The PDK used here is IHP SG13G2 with a modified .lib file: the timing, capacitance and power values were changed, while the .lef, .gds and wire RC files are unchanged. All results below are for the modified .lib, and differ from what the original PDK gives.

<file path="config.mk">
export PLATFORM = ihp-sg13g2
export DESIGN_NAME = ll3_h_lowpass3
export DESIGN_NICKNAME = d
export VERILOG_FILES = /design/src/rtl/ll3_h_lowpass3_pkg.sv /design/src/rtl/ll3_h_lowpass3_kernel.sv /design/src/rtl/ll3_h_lowpass3.sv
export SDC_FILE = /design/constraint.sdc
export NUM_CORES = 1
export LEC_CHECK = 0
export BUFFER_PORTS_ARGS = -buffer_cell sg13g2_buf_2
export CAP_MARGIN = 25
export CORE_UTILIZATION = 58
export CTS_CLUSTER_SIZE = 4
export DETAILED_ROUTE_END_ITERATION = 7
export LIB_FILES = /design/modified/sg13g2_stdcell_typ_1p20V_25C.lib
export PLACE_DENSITY = 0.84
export SLEW_MARGIN = 20
export SYNTH_ARGS = -nofsm -noshare
export SYNTH_HDL_FRONTEND = slang
export SYNTH_SLANG_ARGS = --single-unit
</file>
<file path="constraint.sdc">
create_clock -name CLK -period 4 [get_ports CLK]
set_input_delay 0.4 -clock CLK [delete_from_list [all_inputs] [get_ports CLK]]
set_output_delay 0.4 -clock CLK [all_outputs]
set_load 0.05 [all_outputs]
</file>
<file path="src/rtl/ll3_h_lowpass3_pkg.sv">
// ll3_h_lowpass3_pkg: shared state encoding and filter constants for the LL3_H [1 2 1]/4 low-pass stage
package ll3_h_lowpass3_pkg;
  localparam int DATA_W_DEF = 16;
  localparam int RND = 2;
  localparam int SHIFT = 2;
  typedef enum logic [1:0] {ST_FIRST, ST_RUN, ST_FLUSH} state_t;
endpackage

</file>
<file path="src/rtl/ll3_h_lowpass3_kernel.sv">
// ll3_h_lowpass3_kernel: combinational (a + 2b + c + 2) >> 2, rounding half up
module ll3_h_lowpass3_kernel
  import ll3_h_lowpass3_pkg::*;
#(
  parameter int DATA_W = DATA_W_DEF
) (
  input  logic [DATA_W-1:0] a,
  input  logic [DATA_W-1:0] b,
  input  logic [DATA_W-1:0] c,
  output logic [DATA_W-1:0] y
);
  // two guard bits hold the full weighted sum, so the shifted result always fits DATA_W
  logic [DATA_W+1:0] sum;
  assign sum = {2'b00, a} + {1'b0, b, 1'b0} + {2'b00, c} + (DATA_W+2)'(RND);
  assign y = sum[SHIFT +: DATA_W];
endmodule

</file>
<file path="src/rtl/ll3_h_lowpass3.sv">
// ll3_h_lowpass3: horizontal [1 2 1]/4 replicate-edge filter on the LL3_H token stream; LL3_H_LOWPASS3_BYPASS_EN adds per-row BYPASS
module ll3_h_lowpass3
  import ll3_h_lowpass3_pkg::*;
#(
  parameter int DATA_W = DATA_W_DEF,
  parameter int ROW_WIDTH = 512
) (
  input  logic              CLK,
  input  logic              RESET,
`ifdef LL3_H_LOWPASS3_BYPASS_EN
  input  logic              BYPASS,
`endif
  input  logic [DATA_W-1:0] In1_DATA,
  input  logic              In1_SEND,
  input  logic [DATA_W-1:0] In1_COUNT,
  output logic              In1_ACK,
  input  logic              Out1_RDY,
  input  logic              Out1_ACK,
  output logic [DATA_W-1:0] Out1_DATA,
  output logic              Out1_SEND,
  output logic [DATA_W-1:0] Out1_COUNT
);
  localparam logic [15:0] LAST = 16'(ROW_WIDTH - 1);
  state_t state_q, state_d;
  logic [15:0] col_q, col_d;
  logic [DATA_W-1:0] prev_q, prev_d, cur_q, cur_d, data_q, data_d, kc, f;
  logic send_q, send_d;
  logic unused_ok;
  assign unused_ok = ^{In1_COUNT, Out1_ACK};
  assign kc = state_q == ST_FLUSH ? cur_q : In1_DATA;
  ll3_h_lowpass3_kernel #(.DATA_W(DATA_W)) u_kernel (.a(prev_q), .b(cur_q), .c(kc), .y(f));
  assign Out1_DATA = data_q;
  assign Out1_SEND = send_q;
  assign Out1_COUNT = DATA_W'(1);
`ifdef LL3_H_LOWPASS3_BYPASS_EN
  logic byp_q, byp_d, byp_row, byp_fire, byp_last;
  assign byp_row = (state_q == ST_FIRST && BYPASS) || (state_q == ST_RUN && byp_q);
  assign byp_fire = byp_row && In1_SEND && Out1_RDY;
  assign byp_last = state_q == ST_FIRST ? ROW_WIDTH == 1 : col_q == LAST;
`endif
  // row FSM: prime the window in FIRST, stream in RUN, emit the replicated right edge in FLUSH
  always_comb begin
    state_d = state_q;
    col_d = col_q;
    prev_d = prev_q;
    cur_d = cur_q;
    data_d = data_q;
    send_d = 1'b0;
    In1_ACK = 1'b0;
    case (state_q)
      ST_FIRST: if (In1_SEND) begin
        In1_ACK = 1'b1;
        prev_d = In1_DATA;
        cur_d = In1_DATA;
        col_d = 16'd1;
        state_d = ROW_WIDTH == 1 ? ST_FLUSH : ST_RUN;
      end
      ST_RUN: if (In1_SEND && Out1_RDY) begin
        In1_ACK = 1'b1;
        send_d = 1'b1;
        data_d = f;
        prev_d = cur_q;
        cur_d = In1_DATA;
        col_d = col_q + 16'd1;
        state_d = col_q == LAST ? ST_FLUSH : ST_RUN;
      end
      ST_FLUSH: if (Out1_RDY) begin
        send_d = 1'b1;
        data_d = f;
        col_d = 16'd0;
        state_d = ST_FIRST;
      end
      default: state_d = ST_FIRST;
    endcase
`ifdef LL3_H_LOWPASS3_BYPASS_EN
    if (byp_row) begin
      In1_ACK = byp_fire;
      send_d = byp_fire;
      data_d = byp_fire ? In1_DATA : data_q;
      prev_d = prev_q;
      cur_d = cur_q;
      col_d = byp_fire ? (byp_last ? 16'd0 : col_q + 16'd1) : col_q;
      state_d = byp_fire ? (byp_last ? ST_FIRST : ST_RUN) : state_q;
    end
    byp_d = state_q == ST_FIRST && In1_ACK ? BYPASS : byp_q;
`endif
  end
  // state and output registers; reset drops any partial row and the output token at once
  always_ff @(posedge CLK or posedge RESET) begin
    if (RESET) begin
      state_q <= ST_FIRST;
      col_q <= '0;
      prev_q <= '0;
      cur_q <= '0;
      data_q <= '0;
      send_q <= 1'b0;
    end else begin
      state_q <= state_d;
      col_q <= col_d;
      prev_q <= prev_d;
      cur_q <= cur_d;
      data_q <= data_d;
      send_q <= send_d;
    end
  end
`ifdef LL3_H_LOWPASS3_BYPASS_EN
  // bypass mode latched for the whole row at its first fire
  always_ff @(posedge CLK or posedge RESET) begin
    if (RESET) byp_q <= 1'b0;
    else byp_q <= byp_d;
  end
`endif
endmodule
</file>
<file path="ihp-sg13g2_excerpts/config.mk">
# Some lines of ihp-sg13g2/config.mk
# A value set with ?= is a default, which the design's own settings replace.
export DONT_USE_CELLS += \
sg13g2_lgcp_1 \
sg13g2_sighold \
sg13g2_slgcp_1 \
sg13g2_dfrbp_2
export MIN_ROUTING_LAYER    ?= Metal2
export MAX_ROUTING_LAYER    ?= Metal5
</file>
<file path="ihp-sg13g2_excerpts/tech.lef">
# Some lines of ihp-sg13g2/lef/sg13g2_tech.lef
LAYER Metal2
  TYPE ROUTING ;
  DIRECTION VERTICAL ;
  PITCH 0.48 ;
  WIDTH 0.20 ;
END Metal2
LAYER Metal3
  TYPE ROUTING ;
  DIRECTION HORIZONTAL ;
  PITCH 0.42 ;
  WIDTH 0.20 ;
END Metal3
LAYER Metal4
  TYPE ROUTING ;
  DIRECTION VERTICAL ;
  PITCH 0.48 ;
  WIDTH 0.20 ;
END Metal4
LAYER Metal5
  TYPE ROUTING ;
  DIRECTION HORIZONTAL ;
  PITCH 0.42 ;
  WIDTH 0.20 ;
END Metal5
# Some lines of ihp-sg13g2/lef/sg13g2_stdcell.lef
SITE CoreSite
  CLASS CORE ;
  SIZE 0.48 BY 3.78 ;
END CoreSite
</file>
<file path="ihp-sg13g2_excerpts/setRC.tcl">
# Some lines of ihp-sg13g2/setRC.tcl
# Resistance in kohm and capacitance in pF, per um of wire. Final timing uses extracted values instead.
set_layer_rc -layer Metal2 -resistance 2.53519E-03 -capacitance 1.69121E-04
set_layer_rc -layer Metal3 -resistance 1.54329E-03 -capacitance 1.82832E-04
set_layer_rc -layer Metal4 -resistance 6.31424E-04 -capacitance 1.66454E-04
set_layer_rc -layer Metal5 -resistance 6.84051E-04 -capacitance 8.57431E-05
set_wire_rc -signal -resistance 2.07259E-03 -capacitance 1.73072E-04
set_wire_rc -clock -resistance 2.48603E-03 -capacitance 1.44812E-04
</file>
<file path="ihp-sg13g2_excerpts/modified/cells.lib">
/* Modified .lib (not the original IHP SG13G2 values) */
/* An excerpt, not the whole library; the values are the modified ones that the flow read. It holds,
   for a selection of cell families, the type with the most total area after synthesis of the first
   run. It also covers part of the worst setup path after synthesis of the first run. Delay tables
   are given for some arcs of that path, cut to the rows and columns near its slews and loads. Where
   several tables fit an arc's edges, the slowest sets its delay; tables that set no delay on this
   path are left out. Further tables are examples, with their first few index points only. Other
   cells, attributes and tables are omitted. */
/* /design/modified/sg13g2_stdcell_typ_1p20V_25C.lib (modified) */
library (sg13g2_stdcell_typ_1p20V_25C) {
  delay_model : table_lookup;
  capacitive_load_unit (1,pf);
  leakage_power_unit : "1pW";
  time_unit : "1ns";
  voltage_unit : "1V";
  nom_voltage : 1.2;
  power_lut_template (POWER_7x7ds1) {
    variable_1 : input_transition_time;
    variable_2 : total_output_net_capacitance;
  }
  lu_table_template (TIMING_DELAY_7x7ds1) {
    variable_1 : input_net_transition;
    variable_2 : total_output_net_capacitance;
  }
  power_lut_template (passive_POWER_7x1ds1) {
    variable_1 : input_transition_time;
  }
  cell (sg13g2_a21oi_1) {
    area : 9.072;
    cell_leakage_power : 149.965;
    pin (Y) {
      direction : "output";
      function : "!((A1*A2)+B1)";
      timing () {
        related_pin : "A2";
        timing_sense : negative_unate;
        timing_type : combinational;
        cell_fall (TIMING_DELAY_7x7ds1) {
          index_1 ("0.0966, 0.174");
          index_2 ("0.001, 0.0234, 0.039");
          values ( \
            "0.0957333, 0.23177, 0.316964", \
            "0.120722, 0.274458, 0.363082" \
          );
        }
      }
    }
    pin (A1) {
      direction : "input";
      capacitance : 0.00388796;
    }
    pin (A2) {
      direction : "input";
      capacitance : 0.00393384;
    }
    pin (B1) {
      direction : "input";
      capacitance : 0.00371299;
    }
  }
  cell (sg13g2_and2_1) {
    area : 9.072;
    cell_leakage_power : 235.313;
    pin (X) {
      direction : "output";
      function : "(A*B)";
    }
    pin (A) {
      direction : "input";
      capacitance : 0.0029748;
    }
    pin (B) {
      direction : "input";
      capacitance : 0.00296726;
    }
  }
  cell (sg13g2_and4_2) {
    area : 16.3296;
    pin (X) {
      direction : "output";
      function : "(A*B*C*D)";
      timing () {
        related_pin : "C";
        timing_sense : positive_unate;
        timing_type : combinational;
        cell_fall (TIMING_DELAY_7x7ds1) {
          index_1 ("0.0186, 0.0966, 0.174");
          index_2 ("0.001, 0.0468");
          values ( \
            "0.132953, 0.2379", \
            "0.197094, 0.303192", \
            "0.244775, 0.353714" \
          );
        }
      }
    }
    pin (A) {
      direction : "input";
      capacitance : 0.00277719;
    }
    pin (B) {
      direction : "input";
      capacitance : 0.00291632;
    }
    pin (C) {
      direction : "input";
      capacitance : 0.00291376;
    }
    pin (D) {
      direction : "input";
      capacitance : 0.00292161;
    }
  }
  cell (sg13g2_buf_1) {
    area : 7.2576;
    cell_leakage_power : 300.062;
    pin (X) {
      direction : "output";
      function : "A";
    }
    pin (A) {
      direction : "input";
      capacitance : 0.00305558;
    }
  }
  cell (sg13g2_buf_8) {
    area : 23.5872;
    pin (X) {
      direction : "output";
      function : "A";
      timing () {
        related_pin : "A";
        timing_sense : positive_unate;
        timing_type : combinational;
        cell_fall (TIMING_DELAY_7x7ds1) {
          index_1 ("0.0186, 0.0966, 0.174");
          index_2 ("0.001, 0.1872, 0.312");
          values ( \
            "0.0945612, 0.192876, 0.246453", \
            "0.150297, 0.250426, 0.304094", \
            "0.187406, 0.290781, 0.344471" \
          );
        }
      }
    }
    pin (A) {
      direction : "input";
      capacitance : 0.0115638;
    }
  }
  cell (sg13g2_dfrbpq_1) {
    area : 48.9888;
    cell_leakage_power : 1143.56;
    pin (Q) {
      direction : "output";
      function : "IQ";
      timing () {
        related_pin : "CLK";
        timing_sense : non_unate;
        timing_type : rising_edge;
        cell_fall (TIMING_DELAY_7x7ds1) {
          index_1 ("0.0186, 0.0966");
          index_2 ("0.001, 0.0234");
          values ( \
            "0.128057, 0.173568", \
            "0.159272, 0.204888" \
          );
        }
      }
    }
    pin (CLK) {
      direction : "input";
      capacitance : 0.00396064;
      internal_power () {
        rise_power (passive_POWER_7x1ds1) {
          index_1 ("0.0186, 0.0966, 0.174");
          values ( \
            "0.00607574, 0.00586328, 0.00587779" \
          );
        }
      }
    }
    pin (D) {
      direction : "input";
      capacitance : 0.00203006;
    }
    pin (RESET_B) {
      direction : "input";
      capacitance : 0.00727392;
    }
    ff (IQ,IQN) {
      clear : "RESET_B'";
      clocked_on : "CLK";
      next_state : "D";
    }
  }
  cell (sg13g2_inv_1) {
    area : 5.4432;
    cell_leakage_power : 134.197;
    pin (Y) {
      direction : "output";
      function : "!(A)";
      timing () {
        related_pin : "A";
        timing_sense : negative_unate;
        timing_type : combinational;
        cell_rise (TIMING_DELAY_7x7ds1) {
          index_1 ("0.0186, 0.0966, 0.174");
          index_2 ("0.001, 0.0234, 0.039");
          values ( \
            "0.0172743, 0.0713134, 0.107635", \
            "0.0334601, 0.106998, 0.144767", \
            "0.0415458, 0.135265, 0.177439" \
          );
        }
      }
    }
    pin (A) {
      direction : "input";
      capacitance : 0.00421515;
    }
  }
  cell (sg13g2_mux2_1) {
    area : 18.144;
    cell_leakage_power : 376.899;
    pin (X) {
      direction : "output";
      function : "(!S*A0)+(S*A1)";
      internal_power () {
        related_pin : "S";
        rise_power (POWER_7x7ds1) {
          index_1 ("0.0186, 0.0966, 0.174");
          index_2 ("0.001, 0.0234, 0.039");
          values ( \
            "0.00853216, 0.00888993, 0.00891578", \
            "0.0084463, 0.00878593, 0.00884082", \
            "0.00841698, 0.00869005, 0.00874795" \
          );
        }
      }
    }
    pin (A0) {
      direction : "input";
      capacitance : 0.00422644;
    }
    pin (A1) {
      direction : "input";
      capacitance : 0.00438461;
    }
    pin (S) {
      direction : "input";
      capacitance : 0.00767647;
    }
  }
  cell (sg13g2_mux2_2) {
    area : 19.9584;
    pin (X) {
      direction : "output";
      function : "(!S*A0)+(S*A1)";
      timing () {
        related_pin : "S";
        timing_sense : positive_unate;
        timing_type : combinational;
        when : "(!A0 * A1)";
        cell_fall (TIMING_DELAY_7x7ds1) {
          index_1 ("0.0186, 0.0966");
          index_2 ("0.001, 0.0468, 0.078");
          values ( \
            "0.112542, 0.181045, 0.213868", \
            "0.139879, 0.208376, 0.241468" \
          );
        }
      }
    }
    pin (A0) {
      direction : "input";
      capacitance : 0.00421356;
    }
    pin (A1) {
      direction : "input";
      capacitance : 0.00437041;
    }
    pin (S) {
      direction : "input";
      capacitance : 0.00766411;
    }
  }
  cell (sg13g2_nand2_1) {
    area : 7.2576;
    cell_leakage_power : 125.118;
    pin (Y) {
      direction : "output";
      function : "!(A*B)";
    }
    pin (A) {
      direction : "input";
      capacitance : 0.00412688;
    }
    pin (B) {
      direction : "input";
      capacitance : 0.00425871;
    }
  }
  cell (sg13g2_nand2b_2) {
    area : 14.5152;
    pin (Y) {
      direction : "output";
      function : "!(!A_N*B)";
      timing () {
        related_pin : "A_N";
        timing_sense : positive_unate;
        timing_type : combinational;
        cell_fall (TIMING_DELAY_7x7ds1) {
          index_1 ("0.0186, 0.0966");
          index_2 ("0.001, 0.0468");
          values ( \
            "0.0732658, 0.163763", \
            "0.106477, 0.197169" \
          );
        }
      }
    }
    pin (A_N) {
      direction : "input";
      capacitance : 0.00314554;
    }
    pin (B) {
      direction : "input";
      capacitance : 0.00803039;
    }
  }
  cell (sg13g2_nor2_1) {
    area : 7.2576;
    cell_leakage_power : 180.773;
    pin (Y) {
      direction : "output";
      function : "!(A+B)";
    }
    pin (A) {
      direction : "input";
      capacitance : 0.00322312;
    }
    pin (B) {
      direction : "input";
      capacitance : 0.0030942;
    }
  }
  cell (sg13g2_nor4_1) {
    area : 10.8864;
    pin (Y) {
      direction : "output";
      function : "!(A+B+C+D)";
      timing () {
        related_pin : "D";
        timing_sense : negative_unate;
        timing_type : combinational;
        cell_fall (TIMING_DELAY_7x7ds1) {
          index_1 ("0.0186, 0.0966, 0.174");
          index_2 ("0.001, 0.0234");
          values ( \
            "0.0203626, 0.0613872", \
            "0.0409142, 0.0988264", \
            "0.0517962, 0.127018" \
          );
        }
      }
    }
    pin (A) {
      direction : "input";
      capacitance : 0.00316595;
    }
    pin (B) {
      direction : "input";
      capacitance : 0.00318318;
    }
    pin (C) {
      direction : "input";
      capacitance : 0.00315067;
    }
    pin (D) {
      direction : "input";
      capacitance : 0.00300255;
    }
  }
  cell (sg13g2_o21ai_1) {
    area : 9.072;
    cell_leakage_power : 198.825;
    pin (Y) {
      direction : "output";
      function : "!((A1+A2)*B1)";
      timing () {
        related_pin : "A2";
        timing_sense : negative_unate;
        timing_type : combinational;
        cell_fall (TIMING_DELAY_7x7ds1) {
          index_1 ("0.0966, 0.174, 0.3294, 0.6408, 1.263");
          index_2 ("0.001, 0.0234, 0.039");
          values ( \
            "0.0631913, 0.170428, 0.236095", \
            "0.076024, 0.199629, 0.268407", \
            "0.0912048, 0.246651, 0.323711", \
            "0.106964, 0.317575, 0.412175", \
            "0.120578, 0.416597, 0.541755" \
          );
        }
      }
      internal_power () {
        related_pin : "B1";
        rise_power (POWER_7x7ds1) {
          index_1 ("0.0186, 0.0966, 0.174");
          index_2 ("0.001, 0.0234, 0.039");
          values ( \
            "0.00141543, 0.00184466, 0.00183829", \
            "0.00128725, 0.0016474, 0.00167997", \
            "0.00141118, 0.0015265, 0.00164046" \
          );
        }
      }
    }
    pin (A1) {
      direction : "input";
      capacitance : 0.0034727;
    }
    pin (A2) {
      direction : "input";
      capacitance : 0.00344082;
    }
    pin (B1) {
      direction : "input";
      capacitance : 0.00330592;
    }
  }
  cell (sg13g2_or2_1) {
    area : 9.072;
    cell_leakage_power : 307.919;
    pin (X) {
      direction : "output";
      function : "(A+B)";
      timing () {
        related_pin : "A";
        timing_sense : positive_unate;
        timing_type : combinational;
        cell_rise (TIMING_DELAY_7x7ds1) {
          index_1 ("0.0186, 0.0966");
          index_2 ("0.001, 0.0234");
          values ( \
            "0.0586214, 0.127235", \
            "0.0972716, 0.166429" \
          );
        }
      }
    }
    pin (A) {
      direction : "input";
      capacitance : 0.00370312;
    }
    pin (B) {
      direction : "input";
      capacitance : 0.00344568;
    }
  }
  cell (sg13g2_tiehi) {
    area : 7.2576;
    cell_leakage_power : 95.8091;
    pin (L_HI) {
      direction : "output";
      function : "1";
    }
  }
  cell (sg13g2_xnor2_1) {
    area : 14.5152;
    cell_leakage_power : 399.272;
    pin (Y) {
      direction : "output";
      function : "!(A^B)";
      timing () {
        related_pin : "B";
        timing_sense : positive_unate;
        timing_type : combinational;
        when : "A";
        cell_rise (TIMING_DELAY_7x7ds1) {
          index_1 ("0.174, 0.3294");
          index_2 ("0.001, 0.0234");
          values ( \
            "0.188602, 0.295901", \
            "0.235341, 0.34651" \
          );
        }
      }
    }
    pin (A) {
      direction : "input";
      capacitance : 0.0069148;
    }
    pin (B) {
      direction : "input";
      capacitance : 0.00625862;
    }
  }
}
</file>
Results with the modified .lib:
# After elaboration in Yosys (flattened, before gate mapping)
# Cells that the tools add are included.
[op_classes]
addsub = 4
n_eq_ne = 6
muxes = 23
n_reduce_logical = 9
[ops]
columns = ["operator", "count"]
rows = [
  ["$mux 16", 9],
  ["$pmux 16 s2", 3],
  ["$pmux 16 s3", 1],
  ["$add 16x17->18", 1],
  ["$add 18x16->18", 1],
  ["$add 18x2->18 const B", 1],
  ["$add 16x1->16 const B", 1],
  ["$eq 16x9->1 const B", 1],
  ["$reduce_and 3->1", 3],
  ["$mux 2", 4],
  ["$ne 2x2->1 const B", 3],
  ["$pmux 2 s3", 1],
  ["$pmux 1 s2", 2],
  ["$reduce_and 4->1", 1],
  ["$reduce_bool 2->1", 2],
  ["$mux 1", 3],
  ["$reduce_bool 3->1", 1],
  ["$eq 2x1->1 const B", 1],
  ["$eq 2x2->1 const B", 1],
  ["$logic_not 2->1", 1],
  ["$logic_and 1x1->1", 1],
]
[word_totals]
ff_bits = 67
inputBits = 37
out_inout_bits = 34
word_cells = 48

# Logic depth before layout (Yosys ltp)
# Gate-level depths: netlist of the first run.
[depth]
word_depth = 6
mapped_depth = 17
depth_no_buf = 14

# Hierarchy
# From an unflattened synthesis of the first run, not the netlist that was laid out.
[unflattened]
hier_cells = 666
hier_area_um2 = 9077.0
[by_module_without_submodules]
columns = ["mod", "instances", "cells_per_inst", "area_per_inst_um2", "seq_area_each_um2"]
rows = [
  ["ll3_h_lowpass3", 1, 379, 6150.8, 3282.2],
  ["ll3_h_lowpass3_kernel", 1, 287, 2926.2, 0.0],
]

# Worst setup path after synthesis of the first run
# No wires, ideal clock.
[synth_path]
path_kind = "reg-to-reg"
start = "reg state_q[0]"
end = "reg data_q[9] (netlist: Out1_DATA[9])"
setup_time_ns = 0.109
t_arrival_ns = 2.849
required_time_ns = 3.891
setup_slack_ns = 1.042
stages_incl_launch_ff = 17
path_buffers = 2
period_less_slack_ns = 2.958
path_cell_list = "dfrbpq_1 > buf_8 > nand2b_2 > buf_8 > mux2_2 > xnor2_1 > and3_1 > nor4_1 > a221oi_1 > o21ai_1 > a21o_2 > and4_2 > o21ai_1 > a21oi_1 > a221oi_1 > xnor2_1 > o21ai_1"
[synth_via]
elab_chain_cells = 6
elab_cells_between_ends = 12
cone_classes = "add/sub (2); eq/ne (4); mux (4); reduce/logical (2)"
[synth_lines]
columns = ["item", "line_no", "rtl"]
rows = [
  ["start: declaration", "ll3_h_lowpass3.sv:24", "state_t state_q, state_d;"],
  ["start signal: assignment", "ll3_h_lowpass3.sv:98", "state_q <= state_d;"],
  ["$eq 2x2->1", "ll3_h_lowpass3.sv:30, ll3_h_lowpass3.sv:50", ""],
  ["$mux 16", "ll3_h_lowpass3.sv:30", "assign kc = state_q == ST_FLUSH ? cur_q : In1_DATA;"],
  ["$add 18x16->18", "ll3_h_lowpass3_kernel.sv:14", "assign sum = {2'b00, a} + {1'b0, b, 1'b0} + {2'b00, c} + (DATA_W+2)'(RND);"],
  ["$add 18x2->18", "ll3_h_lowpass3_kernel.sv:14", ""],
  ["$mux 16, on equally long branches", "ll3_h_lowpass3.sv:67, ll3_h_lowpass3.sv:58", ""],
  ["$pmux 16 s2", "ll3_h_lowpass3.sv:50", "case (state_q)"],
  ["end signal: assignment", "ll3_h_lowpass3.sv:102", "data_q <= data_d;"],
  ["end: declaration", "ll3_h_lowpass3.sv:26", "logic [DATA_W-1:0] prev_q, prev_d, cur_q, cur_d, data_q, data_d, kc, f;"],
]
# Several ways; a longest one is shown, not always the timed one. The select of a mux whose other input is x is not followed.
# A chain may end at the register's enable or synchronous reset.

# Final worst setup path of the first run
[layout_path]
start = "reg state_q[1]"
end = "reg data_q[9] (netlist: Out1_DATA[9])"
# The elaborated chain is that of the path after synthesis.

# The excerpt's cells in the synthesized netlist of the first run
[synth_cell_usage]
columns = ["lib_cell", "count", "area_um2"]
rows = [
  ["dfrbpq_1", 67, 3282.2],
  ["o21ai_1", 67, 607.8],
  ["mux2_1", 32, 580.6],
  ["xnor2_1", 38, 551.6],
  ["a21oi_1", 54, 489.9],
  ["nand2_1", 54, 391.9],
  ["nor2_1", 50, 362.9],
  ["buf_1", 38, 275.8],
  ["and2_1", 29, 263.1],
  ["or2_1", 12, 108.9],
  ["inv_1", 15, 81.6],
  ["buf_8", 2, 47.2],
  ["mux2_2", 2, 39.9],
  ["nor4_1", 3, 32.7],
  ["and4_2", 1, 16.3],
  ["nand2b_2", 1, 14.5],
  ["tiehi", 1, 7.3],
  ["other types (19)", 100, 1121.0],
  ["all cells", 566, 8275.2],
]

# Cell delays on the worst setup path before layout of the first run
# No wires, ideal clock.
[synth_launch]
path_kind = "reg-to-reg"
launch_clk_at_ns = 0.0000
[synth_arcs]
columns = ["lib_cell", "pins", "edges", "in_slew_ns", "fanout", "load_cap_pF", "arc_delay_ns"]
rows = [
  ["dfrbpq_1", "CLK->Q", "rise->fall", 0.0000, 1, 0.0114, 0.1417],
  ["buf_8", "A->X", "fall->fall", 0.0367, 9, 0.0307, 0.1232],
  ["nand2b_2", "A_N->Y", "fall->fall", 0.0414, 2, 0.0190, 0.1185],
  ["buf_8", "A->X", "fall->fall", 0.0678, 10, 0.0595, 0.1610],
  ["mux2_2", "S->X", "fall->fall", 0.0584, 3, 0.0138, 0.1456],
  ["xnor2_1", "A->Y", "fall->rise", 0.0462, 3, 0.0112, 0.1942],
  ["and3_1", "C->X", "rise->rise", 0.2093, 2, 0.0063, 0.2784],
  ["nor4_1", "D->Y", "rise->fall", 0.0737, 2, 0.0074, 0.0499],
  ["a221oi_1", "B1->Y", "fall->rise", 0.0482, 4, 0.0184, 0.3466],
  ["o21ai_1", "A2->Y", "rise->fall", 0.3907, 1, 0.0037, 0.1143],
  ["a21o_2", "A2->X", "fall->fall", 0.0784, 3, 0.0111, 0.2209],
  ["and4_2", "C->X", "fall->fall", 0.0567, 4, 0.0125, 0.1907],
  ["o21ai_1", "A2->Y", "fall->rise", 0.0594, 2, 0.0074, 0.1210],
  ["a21oi_1", "A2->Y", "rise->fall", 0.1154, 1, 0.0038, 0.1192],
  ["a221oi_1", "B1->Y", "fall->rise", 0.1388, 1, 0.0063, 0.2398],
  ["xnor2_1", "B->Y", "rise->rise", 0.1978, 1, 0.0036, 0.2084],
  ["o21ai_1", "A2->Y", "rise->fall", 0.1388, 1, 0.0020, 0.0756],
]
[synth_path_end]
t_arrival_ns = 2.8491
required_time_ns = 3.8908
setup_slack_ns = 1.0417

Results with the modified .lib:
==> results of run 1 <==
-- logic make-up after synthesis --
| family | Yosys count | share of synthesized area [%] |
|---|---|---|
| compound gates | 150 | 17.73 |
| xor+xnor | 44 | 7.718 |
| buf+inv | 58 | 5.284 |
| flops | 67 | 39.66 |
| mux | 34 | 7.499 |
| other cells | 2 | 0.1754 |
| simple gates | 211 | 21.93 |
-- worst paths after layout --
kind                                      end  slack (ns)  cells past startpoint
worst min-delay path                 cur_q[8]        0.03                      3
worst max register to register   Out1_DATA[9]        0.43                     15
worst max-delay path             Out1_DATA[9]        0.43                     15
max in group asynchronous       Out1_DATA[14]        2.63                      5
min in group asynchronous            col_q[0]        0.17                      2
worst min register to register   Out1_DATA[2]        0.26                      2
-- power by group --
group | switching [mW] | internal (mW) | total, mW
combinational | 0.596 | 0.281 | 0.877
clock | 0.252 | 0.286 | 0.538
sequential | 0.0950 | 0.602 | 0.697
total | 0.943 | 1.17 | 2.11
-- registers in the layout, indices dropped and copies added (netlist names) --
signal     count
Out1_DATA     16
Out1_SEND      1
col_q         16
cur_q         16
prev_q        16
state_q        2
-- routing by layer --
layer	vias up	wire length, microns
Metal5	-	19
Metal4	4	882
Metal3	166	6101
Metal2	1881	7771
Metal1	2122	-
-- cell usage after synthesis, drive strengths merged --
library cell  instances
nand2b               10
nand4                 4
and2                 29
nor2                 51
a221oi                4
nand3b                3
mux2                 34
o21ai                67
xor2                  6
and4                  5
inv                  15
a22oi                 7
a21oi                57
nor2b                11
nand3                18
tielo                 1
and3                  8
a21o                 15
xnor2                38
buf                  43
nor4                  3
dfrbpq               67
tiehi                 1
nor3                  3
nand2                54
or2                  12
-- cell type report --
class | count | share of cell area, %
tie cells | 16 | 1.260
repair buffers | 83 | 7.971
inverters | 15 | 0.8857
multi-input cells | 439 | 49.26
clock buffers | 17 | 4.251
flip-flops and latches | 67 | 35.60
clock inverters | 13 | 0.7676
-- through the flow --
stage | utilization (%) | instances | hold slack (ns) | power [mW] | worst slack, ns
finish | 66.09 | 650 | 0.03097 | 2.112 | 0.4311
global route | 66.09 | 650 | -0.004052 | 2.260 | 0.1849
CTS | 65.39 | 644 | 0.01440 | 2.115 | 0.4849
detailed placement | 61.95 | 613 | 0.2436 | 1.572 | 0.4890
global placement | 61.95 | 613 | 0.2393 | 1.528 | 0.6611
floorplan | - | 580 | 0.2356 | 1.383 | 1.042
-- worst max-delay path: stages (launching register included) --
cell and delay (ns):
dfrbpq_1 0.22, nand2b_2 0.14, buf_1 0.25, mux2_2 0.18, xnor2_1 0.29, and3_2 0.37, nor4_1 0.07, a221oi_1 0.47
nand2_1 0.17, a21o_2 0.24, and4_2 0.21, o21ai_1 0.15, a21oi_1 0.13, a221oi_1 0.27, xnor2_1 0.23, o21ai_1 0.08
-- layout by cell type, fill, tap and decap left out, drive strengths merged, types with 15 or more instances in the layout --
cell    count
mux2       34
and2       29
inv        28
tielo      15
nor2       51
a21o       15
dfrbpq     67
xnor2      38
nand3      18
nand2      54
buf        93
o21ai      67
a21oi      57
-- timing repair --
| item | 4_1_cts | 5_1_grt |
|---|---|---|
| hold buffers | 1 | 6 |
| endpoints found under the setup margin | 0 | 0 |
| endpoints found under the hold margin | 1 | 6 |
==> impl_metrics.py, run 1 <==
metrics = {
    "timing": {
        "slew_headroom_pct": 78.05,
        "final-max-slew-violation-count": 0,
        "setup-tns-final_ns": 0,
        "period_needed_ns": 3.569,
        "worst_slew_pin_slew_ns": 0.5503,
        "fmax_mhz": 280.2,
        "rsz0062_at_grt": "no",
        "skew_ns": 0.006829,
        "setup_viol": 0,
        "finalCritPeriodShare_pct": 89.22,
        "drv_fanout": 1,
        "finalHoldViolCount": 0,
    },
    "yosys": {
        "synth_top_area_share_pct": 39.66,
        "synth_area_leaders": "dfrbpq_1 40%, o21ai_1 7.3%, mux2_1 7.0%, xnor2_1 6.7%, a21oi_1 5.9%",
        "syn_inst": 566,
        "yosysSeqAreaShare_pct": 39.66,
        "syn_area_sq_um": 8275,
        "yosys_warnings": 1,
        "syn_avg_cell_area_sq_um": 14.62,
        "ys_types": 36,
        "synth.ff_latch_count": 67,
        "synth_area_leader_cell": "dfrbpq_1",
    },
    "setup_path": {
        "cp-start-kind": "flip-flop",
        "arrival_ns": 4.07,
        "critPathKind": "flip-flop to flip-flop",
        "worstSetupStartpoint": "state_q[1]",
        "end_kind": "flip-flop",
        "rr_startpoint": "state_q[1]",
        "cp.required_ns": 4.51,
        "crit_fanout": 7,
    },
    "detailed_routing": {
        "viasPerCell": 6.420,
        "drc_errors": 0,
        "vias": 4173,
        "drt-initial-drc-count": 307,
        "drt-pass1-iter-count": 4,
        "ant_nets": 0,
        "detail_route.wirelength_mm": 14.77,
        "wl_per_cell_microns": 22.73,
    },
    "cts": {
        "cts_tree": "built",
        "htreeDepth": 4,
        "clockBufferDepth": 2,
        "cts_num_sinks": 67,
        "clkTransAtPathRegs_ns": 0.07,
        "clk_latency_ns": 0.60,
        "cts_resized": 0,
        "postCtsSetupBuffers": 0,
        "cts_root_buf": "buf_4",
        "cts-buffers-inserted": 17,
    },
    "floorplan": {
        "die_y_microns": 154.5,
        "tap_cells": 0,
        "ios": 71,
        "dieArea_sq_um": 23850,
        "start_util_pct": 59.33,
        "rows": 31,
        "core-area_sq_um": 13950,
        "fp.dieW_microns": 154.5,
    },
    "flow_run": {
        "cap_violations": 0,
    },
    "grt": {
        "gr-total-overflow": 0,
        "grt_max_degree": 17,
        "grt_pass1_vias": 4003,
        "antenna_found_initial": 0,
        "use_metal3_pct": 12.49,
        "metal2_usage_pct": 22.44,
        "grt.metal4_usage_pct": 0.3069,
        "top_usage_layer": "Metal2",
        "grtUsageTotal_pct": 8.507,
        "grt_pass1_wl_mm": 23.98,
    },
    "placed_design": {
        "dpl.hpwl_mm": 11.33,
        "portBuffers": 37,
        "placed_area_sq_um": 8642,
        "gp_congestion": 0.5103,
    },
    "layout": {
        "n_antenna_cell": 0,
        "layout-drive-gt1-share_pct": 10.00,
        "final_nets": 676,
        "nFillCells": 702,
        "area_delta_synth_final_pct": 11.40,
        "stdcell_area_sq_um": 9219,
        "register_area_sq_um": 3282,
        "multi_input_area_sq_um": 4541,
    },
    "outcome": {
        "status": "finished, violations left",
        "failed_checks": "max-fanout violations",
    },
    "pwr": {
        "leakagePower_nw": 622.6,
        "cellPowerDensity_nw_per_um2": 229.1,
        "peakVddDrop_mv": 4.381,
    },
    "worst_hold_path": {
        "hp-start": "In1_DATA[8]",
        "min_path_type": "input port to flip-flop",
    },
}
(Power assumes the default switching activity.)
==> inputs of run 2 (changes only) <==
- PLACE_DENSITY: 0.84 -> default
- PLACE_DENSITY_LB_ADDON: default -> 0.15
- clock period: 4 -> 3.68 ns (I/O delays scaled with it)
Results with the modified .lib:
==> run 2 against run 1 <==
The run still ends with max-fanout violations unresolved. Worst hold slack improved by 0.017 ns. Global-route usage about the same. Total power increased by 8.5%. Largest cell class unchanged.
==> impl_metrics.py, run 2 (synthesis gave the netlist of run 1 again) <==
metrics = {
    "outcome": {
        "status": "finished, violations left",
        "failed_checks": "max-fanout violations",
    },
    "cts": {
        "clockBufferDepth": 2,
        "cts_resized": 0,
        "postCtsSetupBuffers": 0,
        "cts_root_buf": "buf_4",
        "clk_latency_ns": 0.61,
        "cts-buffers-inserted": 17,
        "cts_tree": "built",
        "clkTransAtPathRegs_ns": 0.06,
        "cts_num_sinks": 67,
        "htreeDepth": 4,
    },
    "timing": {
        "fmax_mhz": 302.5,
        "finalCritPeriodShare_pct": 89.82,
        "setup_viol": 0,
        "skew_ns": 0.008895,
        "holdWs_ns": 0.04752,
        "drv_fanout": 1,
        "final-max-slew-violation-count": 0,
        "finalHoldViolCount": 0,
        "setup-tns-final_ns": 0,
        "slew_headroom_pct": 78.06,
        "period_needed_ns": 3.305,
        "worst_slew_pin_slew_ns": 0.5501,
        "rsz0062_at_grt": "no",
    },
    "grt": {
        "grt_pass1_vias": 4070,
        "antenna_found_initial": 0,
        "grt_max_degree": 17,
        "gr-total-overflow": 0,
        "grt_pass1_wl_mm": 24.05,
        "grtUsageTotal_pct": 8.498,
    },
    "floorplan": {
        "tap_cells": 0,
        "dieArea_sq_um": 23850,
        "fp.dieW_microns": 154.5,
        "rows": 31,
        "start_util_pct": 59.33,
        "ios": 71,
        "die_y_microns": 154.5,
        "core-area_sq_um": 13950,
    },
    "setup_path": {
        "critPathKind": "input port to flip-flop",
        "arrival_ns": 3.81,
        "cp-start-kind": "input port",
        "crit_fanout": 4,
        "cp.required_ns": 4.19,
        "rr_worst_depth": 15,
        "end_kind": "flip-flop",
    },
    "detailed_routing": {
        "wl_metal4_microns": 174,
        "metal2_length_mm": 8.105,
        "wl_per_cell_microns": 21.80,
        "drt-initial-drc-count": 173,
        "ant_nets": 0,
        "drc_errors": 0,
        "drt-pass1-iter-count": 4,
        "metal3_wirelength_mm": 6.171,
        "vias": 4013,
        "viasPerCell": 6.053,
        "detail_route.wirelength_mm": 14.45,
    },
    "layout": {
        "layout-drive-gt1-share_pct": 9.955,
        "final_nets": 689,
        "area_delta_synth_final_pct": 13.66,
        "n_antenna_cell": 0,
        "final_cell_mix": "67 x dfrbpq_1, 67 x o21ai_1, 54 x nand2_1, 54 x a21oi_1, 50 x nor2_1",
        "finish.utilization_pct": 67.43,
    },
    "placed_design": {
        "dpl.hpwl_mm": 11.07,
        "gp_congestion": 0.4940,
        "portBuffers": 37,
    },
    "worst_hold_path": {
        "min_path_type": "input port to flip-flop",
        "hold_depth": 2,
    },
    "pwr": {
        "cellPowerDensity_nw_per_um2": 243.6,
        "peakVddDrop_mv": 5.075,
        "leakagePower_nw": 616.3,
    },
    "flow_run": {
        "cap_violations": 0,
    },
}
==> run 2: changes by cell type in the layout (fill, tap and decap cells not counted), sizes merged <==
| cell | before | now |
|---|---|---|
| dlygate4sd3 | 7 | 17 |
| buf | 93 | 96 |
==> run 2: path summary, 6_finish.rpt <==
check | endpoint | slack [ns] | startpoint
max | Out1_DATA[9] | 0.37 | In1_DATA[4]
min | state_q[1] | 0.05 | Out1_RDY
max reg2reg | Out1_DATA[9] | 0.41 | state_q[1]
min reg2reg | Out1_DATA[7] | 0.26 | Out1_DATA[7]
max in group asynchronous | prev_q[13] | 2.49 | RESET
min in group asynchronous | col_q[9] | 0.12 | RESET
==> run 2: layout make-up <==
class / count / area, sq um
Clock buffer: 17 / 391.9
Inverter: 15 / 81.65
Clock inverter: 13 / 70.76
Sequential cell: 67 / 3282
Multi-Input combinational cell: 439 / 4541
Timing Repair Buffer: 96 / 921.7
Fill cell: 696 / 4543
Tie cell: 16 / 116.1
==> run 2: where the power goes <==
group	internal [mW]	switching, mW
clock	0.311	0.274
combinational	0.310	0.637
sequential	0.655	0.104
==> run 2: stage by stage <==
| step | cells | cell area [sq um] | setup WS (ns) | power [mW] |
|---|---|---|---|---|
| floorplan | 580 | 8377 | 0.7217 | 1.504 |
| CTS | 662 | 9390 | 0.4504 | 2.301 |
| detailed placement | 616 | 8666 | 0.4107 | 1.702 |
| finish | 663 | 9406 | 0.3747 | 2.291 |
| global route | 663 | 9406 | 0.2258 | 2.454 |
| global placement | 616 | 8666 | 0.4719 | 1.671 |
==> run 2: layer usage <==
| layer | up-vias | share of wire [%] | global-route usage, % |
|---|---|---|---|
| Metal3 | 45 | 43 | 12.83 |
| Metal2 | 1827 | 56 | 22.27 |
| Metal4 | 0 | 1.2 | 0 |
| Metal1 | 2141 | - | - |
| Metal5 | - | 0 | 0 |
==> run 2: timing repair <==
item                                    CTS  global route
hold buffers                             16             1
endpoints found under the setup margin    0             0
endpoints found under the hold margin    16             1
==> run 2: worst max-delay path, stage by stage <==
cell,delay [ns]
dlygate4sd3_1,0.55
buf_2,0.16
mux2_2,0.15
xnor2_1,0.30
and3_2,0.37
nor4_1,0.06
a221oi_1,0.40
o21ai_1,0.13
a21o_2,0.24
and4_2,0.21
o21ai_1,0.14
a21oi_1,0.13
a221oi_1,0.26
xnor2_1,0.22
o21ai_1,0.09
==> inputs of run 3 (changes only) <==
- ABC_AREA: default -> 1
- clock period: 3.68 -> 4.15 ns (I/O delays scaled with it)
Results with the modified .lib:
==> run 3 against run 2 <==
The run still ends with max-fanout violations unresolved. Clock skew decreased by 0.0018 ns. Synthesized cell count up 9.9%. Sequential share of layout area grew 2.0 points. Sequential power decreased by 13%. Utilization fell by 0.21 points. Routed wire length decreased by 8.0%. Design area is 5.5% lower. Via count decreased by 1.1%. Total power fell by 17%. Combinational power down 24%. Largest power group unchanged.
==> impl_metrics.py, run 3 <==
metrics = {
    "outcome": {
        "status": "finished, violations left",
        "failed_checks": "max-fanout violations",
    },
    "detailed_routing": {
        "ant_nets": 0,
        "metal2_length_mm": 7.369,
        "vias": 3968,
        "wl_metal4_microns": 312,
        "drt-pass1-iter-count": 4,
        "drc_errors": 0,
        "viasPerCell": 5.573,
        "metal3_wirelength_mm": 5.613,
        "wl_per_cell_microns": 18.68,
        "detail_route.wirelength_mm": 13.30,
        "drt-initial-drc-count": 218,
    },
    "placed_design": {
        "dpl.hpwl_mm": 10.45,
        "gp_congestion": 0.5243,
        "portBuffers": 37,
        "pre_cts_ws_ns": 1.774,
    },
    "yosys": {
        "yosysMostFrequentCell": "nor2_1",
        "synth-compound-area-share_pct": 11.34,
        "yosysSeqAreaShare_pct": 41.36,
        "synth.ff_latch_count": 67,
        "ys_types": 32,
        "synthSimpleGateAreaFrac_pct": 32.10,
        "syn_avg_cell_area_sq_um": 12.76,
        "synth_area_leader_cell": "dfrbpq_1",
        "synthMuxAreaShare_pct": 0,
        "yosys_most_used_dff": "dfrbpq_1",
        "synth_top_area_share_pct": 41.36,
        "syn_inst": 622,
        "yosys_warnings": 1,
        "synthTopCellsByCount": "118 x nor2_1, 94 x inv_1, 81 x nand2_1",
        "syn_area_sq_um": 7936,
        "synth_comb_area_leader": "simple AND/OR/NAND/NOR gates",
        "synth-xor-area-share_pct": 4.573,
        "synth_area_leaders": "dfrbpq_1 41%, nor2_1 11%, nand2_1 7.4%, o21ai_1 6.9%, inv_1 6.4%",
    },
    "grt": {
        "grt_pass1_vias": 4034,
        "grt_pass1_wl_mm": 22.49,
        "antenna_found_initial": 0,
        "grtUsageTotal_pct": 8.120,
        "gr-total-overflow": 0,
        "grt_max_degree": 17,
    },
    "floorplan": {
        "ios": 71,
        "start_util_pct": 60.00,
        "tap_cells": 0,
        "die_y_microns": 152.0,
        "rows": 30,
        "core-area_sq_um": 13230,
        "fp.dieW_microns": 152.0,
        "dieArea_sq_um": 23100,
    },
    "cts": {
        "clkTransAtPathRegs_ns": 0.07,
        "cts_root_buf": "buf_4",
        "clk_latency_ns": 0.61,
        "htreeDepth": 4,
        "cts_num_sinks": 67,
        "cts-buffers-inserted": 17,
        "clockBufferDepth": 2,
        "cts_resized": 0,
        "postCtsSetupBuffers": 0,
        "cts_tree": "built",
    },
    "setup_path": {
        "end_kind": "flip-flop",
        "cp.required_ns": 4.66,
        "rr_startpoint": "state_q[1]",
        "cp-start-kind": "flip-flop",
        "crit_fanout": 7,
        "timing.rr.end": "Out1_DATA[14]",
        "critPathKind": "flip-flop to flip-flop",
        "arrival_ns": 2.91,
        "reg2reg_slack_ns": 1.75,
        "rr_worst_depth": 22,
    },
    "pwr": {
        "cellPowerDensity_nw_per_um2": 214.1,
        "leakagePower_nw": 583.8,
        "peakVddDrop_mv": 4.470,
    },
    "flow_run": {
        "cap_violations": 0,
    },
    "timing": {
        "worst_slack_ns": 1.751,
        "setup_viol": 0,
        "slew_headroom_pct": 80.97,
        "drv_fanout": 1,
        "skew_ns": 0.007055,
        "rsz0062_at_grt": "no",
        "period_needed_ns": 2.399,
        "worst_slew_pin_slew_ns": 0.4771,
        "finalHoldViolCount": 0,
        "final-max-slew-violation-count": 0,
        "finalCritPeriodShare_pct": 57.80,
        "setup-tns-final_ns": 0,
        "fmax_mhz": 416.9,
    },
    "worst_hold_path": {
        "min_to": "cur_q[11]",
        "hold_depth": 3,
        "hp-start": "In1_DATA[11]",
        "min_path_type": "input port to flip-flop",
    },
    "layout": {
        "nFillCells": 671,
        "register_area_sq_um": 3282,
        "n_antenna_cell": 0,
        "area_delta_synth_final_pct": 12.03,
        "layout_commonest_cell": "nor2_1",
        "multi_input_area_sq_um": 3810,
        "final_nets": 738,
        "layout-drive-gt1-share_pct": 11.94,
        "final_cell_mix": "118 x nor2_1, 107 x inv_1, 81 x nand2_1, 67 x dfrbpq_1, 60 x o21ai_1",
    },
}
-- run 3: layer usage --
metal,global-route usage (%),up-vias,share of wire (%)
Metal5,0,-,0.015
Metal4,0.1178,2,2.3
Metal3,12.35,87,42
Metal2,21.09,1739,55
Metal1,-,2140,-
-- run 3: worst max-delay path by stage --
stage,cells after the start,startpoint,to
5_1_grt,25,state_q[1],Out1_DATA[15]
4_1_cts,22,state_q[1],Out1_DATA[14]
2_1_floorplan,1,RESET,Out1_DATA[0]
3_5_place_dp,22,state_q[1],Out1_DATA[14]
6_report,22,state_q[1],Out1_DATA[14]
3_3_place_gp,22,state_q[1],Out1_DATA[14]
-- run 3: what timing repair did --
item	in CTS	in global routing
setup endpoints to repair	0	0
hold buffers	3	4
hold endpoints to repair	3	4
-- run 3: cell families (layout without fill, tap and decap cells) --
logic type | Yosys count | count (layout)
AOI/OAI and AO/OA | 96 | 96
and+or+nand+nor | 305 | 305
other | 2 | 16
DFF | 67 | 67
xor gates and xnor gates | 25 | 25
buffers and inverters | 127 | 203
-- run 3: where the power goes --
part           switching [mW]  total [mW]  internal, mW
combinational           0.518       0.725         0.207
sequential             0.0739       0.658         0.584
clock                   0.245       0.521         0.276
total                   0.837        1.90          1.07
-- run 3: area by class of cell --
type                            count  area share, %
Multi-Input combinational cell    426          42.86
Sequential cell                    67          36.92
Timing Repair Buffer               78          7.878
Inverter                           95          5.837
Clock buffer                       17          4.408
Tie cell                           16          1.306
Clock inverter                     13         0.7959
-- run 3: worst max-delay path, cell delays in order, from the launching register on --
cell	delay, ns
dfrbpq_1	0.19
inv_2	0.05
nor2_2	0.09
buf_1	0.28
buf_1	0.32
o21ai_1	0.14
xnor2_1	0.21
nand2_1	0.07
inv_1	0.05
nor2_2	0.06
nor2b_2	0.09
nor2b_2	0.04
nor3_2	0.08
nor2b_2	0.04
nor3_2	0.07
nor2b_2	0.04
nor3_2	0.10
nor3_2	0.05
nor3_2	0.09
nor2b_2	0.04
nor3_1	0.09
nor3_2	0.05
nor2b_2	0.03
-- run 3: through the flow --
| step | utilization (%) | hold slack (ns) | instance area [sq um] | total power [mW] | std cells |
|---|---|---|---|---|---|
| after floorplan | - | 0.2355 | 8038 | 1.227 | 636 |
| final | 67.22 | 0.02090 | 8891 | 1.904 | 712 |
| after global placement | 62.85 | 0.2447 | 8314 | 1.359 | 675 |
| after CTS | 66.72 | 0.001224 | 8825 | 1.917 | 708 |
| after detailed placement | 62.85 | 0.2472 | 8314 | 1.389 | 675 |
| after global routing | 67.22 | 0.00006412 | 8891 | 2.051 | 712 |
